### config.mk
export PLATFORM = ihp-sg13g2
export DESIGN_NAME = latch_down_counter
export DESIGN_NICKNAME = d
export VERILOG_FILES = /design/src/rtl/latch_down_counter_pkg.sv /design/src/rtl/latch_down_counter.sv
export SDC_FILE = /design/constraint.sdc
export NUM_CORES = 1
export LEC_CHECK = 0
export ABC_AREA = 1
export BUFFER_PORTS_ARGS = -buffer_cell sg13g2_buf_2
export CAP_MARGIN = 15
export CORE_AREA = 18 18 81 84
export DETAILED_ROUTE_END_ITERATION = 16
export DIE_AREA = 0 0 99 102
export HOLD_SLACK_MARGIN = 0.06
export PLACE_DENSITY = 0.3
export SYNTH_ARGS = -nofsm -noshare
export SYNTH_HDL_FRONTEND = slang
export SYNTH_SLANG_ARGS = --single-unit
### constraint.sdc
create_clock -name clock -period 1.25 [get_ports clock]
set_input_delay 0.0625 -clock clock [delete_from_list [all_inputs] [get_ports clock]]
set_output_delay 0.0625 -clock clock [all_outputs]
set_load 0.05 [all_outputs]
### src/rtl/latch_down_counter_pkg.sv
// rtl/latch_down_counter_pkg.sv - shared types and helpers for the latch_down_counter block
// Next-state selection for the non-reset path, in priority order load > dec > hold.
package latch_down_counter_pkg;

  localparam int LDC_DEFAULT_WIDTH = 4;

  typedef enum logic [1:0] {
    SEL_HOLD = 2'd0,
    SEL_DEC  = 2'd1,
    SEL_LOAD = 2'd2
  } ldc_sel_e;

  // A decrement request at zero collapses to hold, which is what gives saturation.
  function automatic ldc_sel_e ldc_next_sel(
    input logic latch,
    input logic dec,
    input logic at_zero
  );
    if (latch)                 return SEL_LOAD;
    else if (dec && !at_zero)  return SEL_DEC;
    else                       return SEL_HOLD;
  endfunction

endpackage

### src/rtl/latch_down_counter.sv
// rtl/latch_down_counter.sv - loadable saturating down-counter with a zero flag
// Reset beats latch beats dec beats hold on every rising edge of clock.
module latch_down_counter
  import latch_down_counter_pkg::*;
#(
  parameter int WIDTH = LDC_DEFAULT_WIDTH
) (
  input  logic             clock,
  input  logic             reset,
  input  logic [WIDTH-1:0] in,
  input  logic             latch,
  input  logic             dec,
  output logic             zero,
  output logic [WIDTH-1:0] count
);

  logic [WIDTH-1:0] r_count;
  logic [WIDTH-1:0] w_next;
  logic             w_at_zero;
  ldc_sel_e         w_sel;

  assign w_at_zero = (r_count == '0);

  always_comb begin
    w_next = r_count;
    w_sel  = ldc_next_sel(latch, dec, w_at_zero);
    case (w_sel)
      SEL_LOAD: w_next = in;
      SEL_DEC:  w_next = r_count - 1'b1;
      default:  w_next = r_count;
    endcase
  end

  always_ff @(posedge clock) begin
    if (reset) begin
      r_count <= '0;
    end else begin
      r_count <= w_next;
    end
  end

  assign count = r_count;
  assign zero  = w_at_zero;

  a_zero_decode: assert property (@(posedge clock) zero == (count == '0));

  a_no_underflow: assert property (@(posedge clock)
    (!reset && count == '0 && dec && !latch) |=> (count == '0));

  a_load: assert property (@(posedge clock)
    (!reset && latch) |=> (count == $past(in)));

endmodule

Word level (Yosys, flattened, before mapping)

Index checks and enable logic that the tools add are counted.

Word-level logic and storage cells: 11
Bits of input ports: 8
Register bits after elaboration: 4
Output and inout bits: 5

Reduce and logical (&&, ||, !) cells: 4
Eq/ne operators: 2
Mux-type cells: 3
$add $sub $neg: 1

Operators by type and width:

| cell                                                | number |
|---|---|
| one-hot mux 4 bit (2 select lines)                  | 1 |
| logical NOT 4 bit                                   | 1 |
| subtractor 4 x 1 -> 4 bit, second input constant    | 1 |
| equality test 2 x 1 -> 1 bit, second input constant | 1 |
| equality test 2 bit, second input constant          | 1 |
| two-way mux 2 bit                                   | 1 |
| nonzero test 2 bit                                  | 1 |
| logical AND 1 bit                                   | 1 |
| logical NOT 1 bit                                   | 1 |
| two-way mux 1 bit                                   | 1 |

Logic depth before layout (Yosys ltp)

Gate-level depths: netlist of run 1.

Depth in word-level cells: 7
Mapped depth: 8
Gate-level depth less buffers: 8

Least setup slack after synthesis of run 1

Ideal clock, no wire load.

Kind: reg2reg
Start point: register r_count[1] (netlist: count[1])
End point: register r_count[1] (netlist: count[1])
Stages on the path, launching flop included: 8
Slack: 0.299 ns
Path buffers: 0
Data required time: 1.129 ns
Setup time: 0.121 ns
Arrival time: 0.831 ns
Clock period less this slack: 0.951 ns
Path through: dfrbpq_1 -> nor2_2 -> nand3_1 -> nand2_2 -> nand2_2 -> inv_2 -> nand2_2 -> a21oi_2

Word-level cells in the longest chain between the ends: 7
Elaborated cells between the ends (all ways): 10
Classes of those cells: add/sub: 1; eq/ne: 2; mux: 3; reduce/logical: 4

Ends and longest elaborated chain:

| what                                                                     | RTL line                     | text |
|---|---|---|
| start: declaration                                                       | latch_down_counter.sv:17     | `logic [WIDTH-1:0] r_count;` |
| start signal: assignment                                                 | latch_down_counter.sv:38     | `r_count <= w_next;` |
| logical NOT 4 bit                                                        | latch_down_counter.sv:22     | `assign w_at_zero = (r_count == '0);` |
| logical NOT 1 bit                                                        | latch_down_counter_pkg.sv:20 | `else if (dec && !at_zero) return SEL_DEC;` |
| logical AND 1 bit                                                        | latch_down_counter_pkg.sv:20 |  |
| two-way mux 1 bit                                                        | latch_down_counter_pkg.sv:20 |  |
| two-way mux 2 bit                                                        | latch_down_counter_pkg.sv:19 | `if (latch) return SEL_LOAD;` |
| equality test 2 x 1 -> 1 bit or equality test 2 bit (tied branches)      | latch_down_counter.sv:27     | `case (w_sel)` |
| one-hot mux 4 bit (2 select lines) or nonzero test 2 bit (tied branches) | -                            |  |

Parallel ways exist; a longest one is shown, timed or not.
A chain may end at the register's enable or synchronous reset.

Worst setup path in the final report of run 1

Start point: register r_count[1] (netlist: count[1])
End point: register r_count[2] (netlist: count[2])

Same word-level chain as after synthesis.

==> results of run 1 <==
==> worst max-delay path, delay by kind of cell, from the launching register on <==
kind / cells / cell delay [ns]
flops: 1 / 0.22
simple gates: 8 / 0.61
==> metrics by stage <==
| step | hold WS, ns | setup WS, ns |
|---|---|---|
| after floorplan | 0.112 | 0.299 |
| after global placement | 0.209 | 0.266 |
| after detailed placement | 0.208 | 0.306 |
| after CTS | 0.0613 | 0.286 |
| after global routing | 0.108 | 0.181 |
| final | 0.106 | 0.315 |
==> cell families (layout without fill, tap and decap cells) <==
logic type,Yosys count,count (layout),share of synthesized area (%)
XOR/XNOR,1,1,2.85
buffers and inverters,8,24,8.90
AND/OR/NAND/NOR,19,19,33.8
AO/OA/AOI/OAI,7,7,14.6
flip-flops,4,4,38.4
other,1,4,1.42
==> cell usage after synthesis <==
cell type and number:
a21oi_1 2, a21oi_2 2, dfrbpq_1 4, inv_1 7
inv_2 1, nand2_1 7, nand2_2 5, nand2b_1 1
nand3_1 3, nor2_1 1, nor2_2 1, nor2b_2 1
o21ai_1 3, tiehi 1, xor2_1 1
==> final cells by class <==
class | count | share of cell area (%)
Multi-Input combinational cell | 27 | 38.2
Sequential cell | 4 | 28.6
Timing Repair Buffer | 13 | 18.3
Inverter | 8 | 6.63
Tie cell | 4 | 4.24
Clock buffer | 3 | 3.98
==> worst paths after layout <==
kind	from	end	slack (ns)	cells after the start
setup / recovery	count[1]	count[2]	0.31	8
hold / removal	in[3]	count[3]	0.11	3
hold reg to reg	count[3]	count[3]	0.31	2
setup reg to reg	count[1]	count[2]	0.31	8
==> where the power goes <==
part | switching (mW) | internal (mW) | total [mW]
clock | 0.0342 | 0.0468 | 0.0812
sequential | 0.00729 | 0.186 | 0.193
combinational | 0.0600 | 0.0318 | 0.0918
total | 0.102 | 0.265 | 0.366
==> metal layers <==
layer,vias to the layer above,share of wire (%)
Metal4,0,0
Metal5,-,0
Metal3,0,41
Metal2,104,59
Metal1,159,-
==> cells in the final DEF (no fill, tap or decap), drive strengths merged <==
master	instances
buf	15
nand2	12
inv	8
dfrbpq	4
tiehi	4
a21oi	4
nand3	3
o21ai	3
nor2	2
nor2b	1
nand2b	1
xor2	1
dlygate4sd3	1
==> results.json, run 1 <==
{
  "slew_headroom_pct": 94.0,
  "tightest_slew_ns": 0.150,
  "setup_violations": 0,
  "largest_register_ffs": 4,
  "ys_warn_count": 1,
  "synthCells": 40,
  "period_share_pct": 74.8,
  "fin_nets": 69,
  "clk_pin_slew_ns": 0.03,
  "yosysUniqueCellTypes": 15,
  "path_cells": "nor2_2 > nand3_1 > nand2_2 > nand2_2 > nand2_2 > nand2_1 > nand2_1 > nor2_1",
  "dp_hpwl_um": 979,
  "ant_nets": 0,
  "setup_tns_ns": 0,
  "cap_violations": 0,
  "yosysTopAreaCellShare_pct": 38.4,
  "critPathCaptureType": "register",
  "root_buffer": "buf_2",
  "initial_core_util_pct": 12.7,
  "fill_cells": 322,
  "metal4_length_um": 0,
  "wl_metal2_um": 685,
  "p_per_area_nw_per_um2": 536,
  "holdBufCountCts": 0,
  "yosys.area.top_type": "dfrbpq_1",
  "drc": 0,
  "gr-total-overflow": 0,
  "antenna_cells": 0,
  "cpMostUsedCell": "nand2_2",
  "period_needed_ns": 0.935,
  "ys_ff_latch": 4,
  "use_metal2_pct": 5.12,
  "postCtsSetupBuffers": 0,
  "drv_fanout": 0,
  "worstHoldPathType": "in -> reg",
  "power_mw": 0.366,
  "drive_gt1_share_pct": 42.4,
  "crit_slowest_cell": "dfrbpq_1",
  "regArea_um2": 196,
  "synth.avg_cell_area_um2": 12.7,
  "grt.busiest_layer": "Metal2",
  "post_cts_resized": 0,
  "fmax_mhz": 1070,
  "metal4_usage_pct": 0,
  "multi_input_area_um2": 261,
  "clk_latency_ns": 0.14,
  "first_global_vias": 320,
  "place_inst": 55,
  "cts_buffers": 3,
  "cts_tree": "built",
  "metal3_length_um": 485,
  "rows": 17,
  "h-tree-depth": 1,
  "grt_max_degree": 6,
  "worstPathArrival_ns": 0.96,
  "cts_sinks": 4,
  "clockBufferDepth": 2,
  "cp-start-kind": "register",
  "slew_violations": 0,
  "drt_iter0_drc": 10,
  "final_core_util_pct": 17.1,
  "die-area_um2": 10100,
  "ys_seq_area_share_pct": 38.4,
  "finalClockSkew_ns": 0.00148,
  "placed_cell_area_um2": 640,
  "track_usage_pct": 1.89,
  "die_height_um": 102,
  "fin_cells": 59,
  "status": "complete, no violations",
  "drt_wl_total_um": 1170,
  "p_leak_nw": 206,
  "final_cell_area_um2": 684,
  "drtPass1Iterations": 3,
  "irDropWorstVdd_mv": 1.34,
  "grt_util_metal3_pct": 2.68,
  "routed_via_density": 4.46,
  "routabilityCongestion": 0.457,
  "area_growth_pct": 34.2,
  "path_max_fanout": 5,
  "cp.required_ns": 1.27,
  "cpPeakStageDelay_ns": 0.22,
  "hold_viol": 0,
  "num_vias": 263,
  "ios": 13,
  "synth_area_um2": 510,
  "antenna_found_initial": 0,
  "grt_pass1_wl_um": 1950,
  "coreArea_um2": 4010,
  "wire_per_inst_um": 19.8,
  "synth.area.top_cells": "dfrbpq_1 38%, nand2_2 11%, nand2_1 10%",
  "port_buffers": 12,
  "path_class": "reg -> reg",
  "tap_cells": 0,
  "grt_setup_unrepaired": "false",
  "die-width_um": 99
}
Note: power is estimated with default switching activity, not from simulation.
==> run 2, diff against run 1 <==
clock period = 0.9 ns   (was 1.25 ns; I/O delays follow)
==> results.json, run 2 (synthesis results as in run 1) <==
{
  "status": "complete, no violations",
  "root_buffer": "buf_2",
  "place_inst": 57,
  "drt_wl_total_um": 1290,
  "period_needed_ns": 0.841,
  "cap_violations": 0,
  "clk_pin_slew_ns": 0.03,
  "rrSetupSlack_ns": 0.06,
  "path_max_fanout": 5,
  "largest_register_ffs": 4,
  "antenna_cells": 0,
  "irDropWorstVdd_mv": 4.21,
  "first_global_vias": 292,
  "final_core_util_pct": 18.9,
  "r2r-end": "count[3]",
  "drv_fanout": 0,
  "drt_iter0_drc": 20,
  "drive_gt1_share_pct": 45.5,
  "die-area_um2": 10100,
  "slew_headroom_pct": 95.4,
  "h-tree-depth": 1,
  "slew_violations": 0,
  "cts_sinks": 4,
  "routed_via_density": 4.68,
  "fmax_mhz": 1190,
  "wl_metal2_um": 755,
  "path_cells": "nor2_2 > nand3_1 > nand2_2 > nand2_2 > nand2_2 > nand2_2 > a21oi_2",
  "cp.required_ns": 0.92,
  "dp_hpwl_um": 1040,
  "period_share_pct": 93.5,
  "pwr-share-comb_pct": 28.6,
  "p_leak_nw": 203,
  "power_frac_seq_pct": 48.0,
  "setup_violations": 0,
  "cts_tree": "built",
  "port_buffers": 12,
  "postLayoutSetupSlackWorst_ns": 0.0589,
  "tap_cells": 0,
  "ant_nets": 0,
  "tightest_slew_ns": 0.115,
  "cts_buffers": 3,
  "routabilityCongestion": 0.461,
  "finalClockSkew_ns": 0.000200,
  "metal4_length_um": 34,
  "endpoint": "count[3]",
  "ios": 13,
  "cpMostUsedCell": "nand2_2",
  "grt_max_degree": 6,
  "worst_r2r_startpoint": "count[0]",
  "grt_pass1_wl_um": 1750,
  "cpPeakStageDelay_ns": 0.19,
  "layout_common_cells": "15 x buf_2, 7 x nand2_1, 6 x inv_1, 6 x buf_1, 5 x nand2_2",
  "die-width_um": 99,
  "num_vias": 309,
  "crit_start": "count[0]",
  "clockBufferDepth": 2,
  "worstHoldPathType": "in -> reg",
  "initial_core_util_pct": 12.7,
  "crit_slowest_cell": "dfrbpq_2",
  "layout_commonest_cell": "buf_2",
  "drc": 0,
  "wire_per_inst_um": 19.6,
  "swShare_pct": 27.9,
  "fin_nets": 75,
  "fin_cells": 66,
  "path_class": "reg -> reg",
  "metal3_length_um": 502,
  "track_usage_pct": 1.71,
  "grt_setup_unrepaired": "false",
  "critPathCaptureType": "register",
  "coreArea_um2": 4010,
  "drtPass1Iterations": 2,
  "clock_power_share_pct": 23.3,
  "whs_ns": 0.0886,
  "place_ws_ns": 0.0480,
  "gr-total-overflow": 0,
  "p_int_mw": 0.404,
  "area_growth_pct": 48.8,
  "setup_tns_ns": 0,
  "antenna_found_initial": 0,
  "cp-start-kind": "register",
  "rows": 17,
  "die_height_um": 102,
  "worstPathArrival_ns": 0.86,
  "p_sw_mw": 0.156,
  "hold_viol": 0,
  "worstRegToRegCells": 7,
  "clk_latency_ns": 0.14,
  "p_per_area_nw_per_um2": 740
}
==> run 2: changes by cell type in the layout (fill, tap and decap cells not counted), sizes merged <==
cell | before | now
buf | 15 | 22
==> run 2: worst max-delay path: cells and delay by family, from the launching register on <==
family / cells / cell delay [ns]
AND/OR/NAND/NOR: 6 / 0.47
flip-flops: 1 / 0.19
AO/OA/AOI/OAI: 1 / 0.06
==> run 2: how the worst min path moves through the flow <==
stage,endpoint,depth (start not counted),start
finish,count[3],3,in[3]
global route,count[3],3,in[3]
CTS,count[3],3,in[3]
detailed placement,count[3],2,reset
global placement,count[1],2,reset
floorplan,count[1],1,reset
==> run 2: repair_timing <==
| item | 4_1_cts | 5_1_grt |
|---|---|---|
| hold endpoints to repair | 2 | 0 |
| setup endpoints to repair | 0 | 4 |
| resized for setup | 0 | 4 |
| hold buffers | 1 | 0 |
| setup buffers | 0 | 4 |
==> run 2: power by group through the flow <==
stage	sequential, mW	clock (mW)	combinational (mW)
after floorplan	0.297	0	0.0639
after global placement	0.273	0	0.137
after detailed placement	0.273	0	0.134
after CTS	0.271	0.135	0.138
after global routing	0.271	0.144	0.173
final	0.269	0.131	0.161
==> run 2: stage by stage <==
step | instance area (um2) | power (mW)
final | 758 | 0.561
after global routing | 758 | 0.589
after CTS | 711 | 0.543
after detailed placement | 660 | 0.407
after global placement | 660 | 0.410
after floorplan | 537 | 0.361
==> run 2: cell type report <==
class | instances | area (um2)
clock buffers | 4 | 34.5
inverters | 8 | 47.2
multi-input cells | 27 | 261
fillers | 313 | 3250
tie cells | 4 | 29.0
repair buffers | 19 | 185
flip-flops and latches | 4 | 201
==> run 2: per-layer routing <==
metal | vias to the layer above | share of wire [%] | track usage [%]
Metal3 | 6 | 39 | 2.38
Metal1 | 172 | - | -
Metal2 | 131 | 58 | 4.70
Metal4 | 0 | 2.6 | 0
Metal5 | - | 0 | 0
==> run 3, diff against run 2 <==
CAP_MARGIN = 5   (was 15)
PLACE_DENSITY = unset   (was 0.3)
==> results.json, run 3 (synthesis results as in run 1) <==
{
  "slew_violations": 0,
  "grt_pass1_wl_um": 1660,
  "metal4_length_um": 30,
  "largest_register_ffs": 4,
  "wl_metal2_um": 612,
  "power_mw": 0.553,
  "ant_nets": 0,
  "drive_gt1_share_pct": 46.3,
  "critPathCaptureType": "register",
  "cts_buffers": 3,
  "tightest_slew_ns": 0.118,
  "num_vias": 303,
  "multi_input_area_um2": 265,
  "use_metal2_pct": 4.70,
  "setup_violations": 0,
  "hp-start": "in[3]",
  "crit_slowest_cell": "dfrbpq_2",
  "grt_max_degree": 6,
  "gr-total-overflow": 0,
  "first_global_vias": 292,
  "layout_commonest_cell": "buf_2",
  "die-area_um2": 10100,
  "worstPathArrival_ns": 0.87,
  "irDropWorstVdd_mv": 2.38,
  "drtPass1Iterations": 2,
  "period_needed_ns": 0.842,
  "fmax_mhz": 1190,
  "port_buffers": 12,
  "drt_wl_total_um": 1170,
  "grt_setup_unrepaired": "true",
  "finalClockSkew_ns": 0.00644,
  "routabilityCongestion": 0.490,
  "routed_via_density": 4.52,
  "metal3_length_um": 522,
  "fin_cells": 67,
  "cp.required_ns": 0.93,
  "die_height_um": 102,
  "path_class": "reg -> reg",
  "place_ws_ns": 0.0751,
  "status": "complete, no violations",
  "cts_tree": "built",
  "hold_depth": 3,
  "fill_cells": 306,
  "ios": 13,
  "die-width_um": 99,
  "tap_cells": 0,
  "wire_per_inst_um": 17.4,
  "clk_latency_ns": 0.14,
  "p_leak_nw": 202,
  "area_growth_pct": 50.9,
  "track_usage_pct": 1.71,
  "coreArea_um2": 4010,
  "h-tree-depth": 1,
  "rrSetupSlack_ns": 0.06,
  "metal4_usage_pct": 0,
  "worstHoldPathType": "in -> reg",
  "initial_core_util_pct": 12.7,
  "drc": 0,
  "cts_sinks": 4,
  "min_to": "count[3]",
  "fin_nets": 76,
  "layout_common_cells": "15 x buf_2, 7 x buf_1, 6 x inv_1, 6 x nand2_2, 6 x nand2_1",
  "final_core_util_pct": 19.2,
  "p_per_area_nw_per_um2": 719,
  "whs_ns": 0.0849,
  "dp_hpwl_um": 951,
  "path_cells": "nor2_2 > nand3_1 > nand2_2 > buf_1 > nand2b_1 > a21oi_1 > nor2_1",
  "drt_iter0_drc": 26,
  "regArea_um2": 201,
  "hold_viol": 0,
  "cap_violations": 0,
  "cp-start-kind": "register",
  "cpPeakStageDelay_ns": 0.20,
  "worstRegToRegCells": 7,
  "slew_headroom_pct": 95.3,
  "grt_util_metal3_pct": 2.38,
  "antenna_cells": 0,
  "r2r-end": "count[2]",
  "period_share_pct": 93.6,
  "root_buffer": "buf_2",
  "clockBufferDepth": 2,
  "postLayoutSetupSlackWorst_ns": 0.0579,
  "clk_pin_slew_ns": 0.04,
  "worst_r2r_startpoint": "count[1]",
  "path_max_fanout": 5,
  "rows": 17,
  "grt.busiest_layer": "Metal2",
  "antenna_found_initial": 0,
  "drv_fanout": 0,
  "place_inst": 56
}
==> run 3: repair_timing <==
item	CTS	global route
gates resized for setup	0	5
setup buffers	0	6
endpoints found under the setup margin	0	4
hold buffers	1	0
hold endpoints to repair	2	0
==> run 3: final cells by class <==
class / count / share of cell area, %
Tie cell: 4 / 3.77
Timing Repair Buffer: 20 / 25.0
Multi-Input combinational cell: 27 / 34.4
Sequential cell: 4 / 26.2
Clock buffer: 4 / 4.48
Inverter: 8 / 6.13
==> run 3: worst max path at each step <==
stage	cells past startpoint	start	slack (ns)	to
after global placement	7	count[1]	0.09	count[1]
after global routing	6	count[1]	-0.02	count[1]
after floorplan	8	count[3]	0.02	count[2]
after CTS	5	count[1]	0.04	zero
final	7	count[1]	0.06	count[2]
after detailed placement	8	count[1]	0.08	count[2]
==> run 3: per-layer routing <==
metal	up-vias	share of wire (%)
Metal3	4	45
Metal5	-	0
Metal4	0	2.6
Metal1	175	-
Metal2	124	53
==> run 3: where the power goes <==
part | total [mW] | internal (mW) | switching [mW]
Sequential | 0.270 | 0.262 | 0.00814
Clock | 0.126 | 0.0775 | 0.0480
Combinational | 0.158 | 0.0656 | 0.0919
==> run 3: through the flow <==
step,cell area (um2),setup TNS [ns]
4_1_cts,704,0
2_1_floorplan,537,0
5_1_grt,769,-0.0753
6_report,769,0
3_3_place_gp,653,0
3_5_place_dp,653,0
==> run 3: worst max-delay path: cells and delay by family, from the launching register on <==
kind | cells | cell delay [ns]
AO/OA/AOI/OAI | 1 | 0.07
AND/OR/NAND/NOR | 5 | 0.39
buffers and inverters | 1 | 0.08
flip-flops | 1 | 0.20
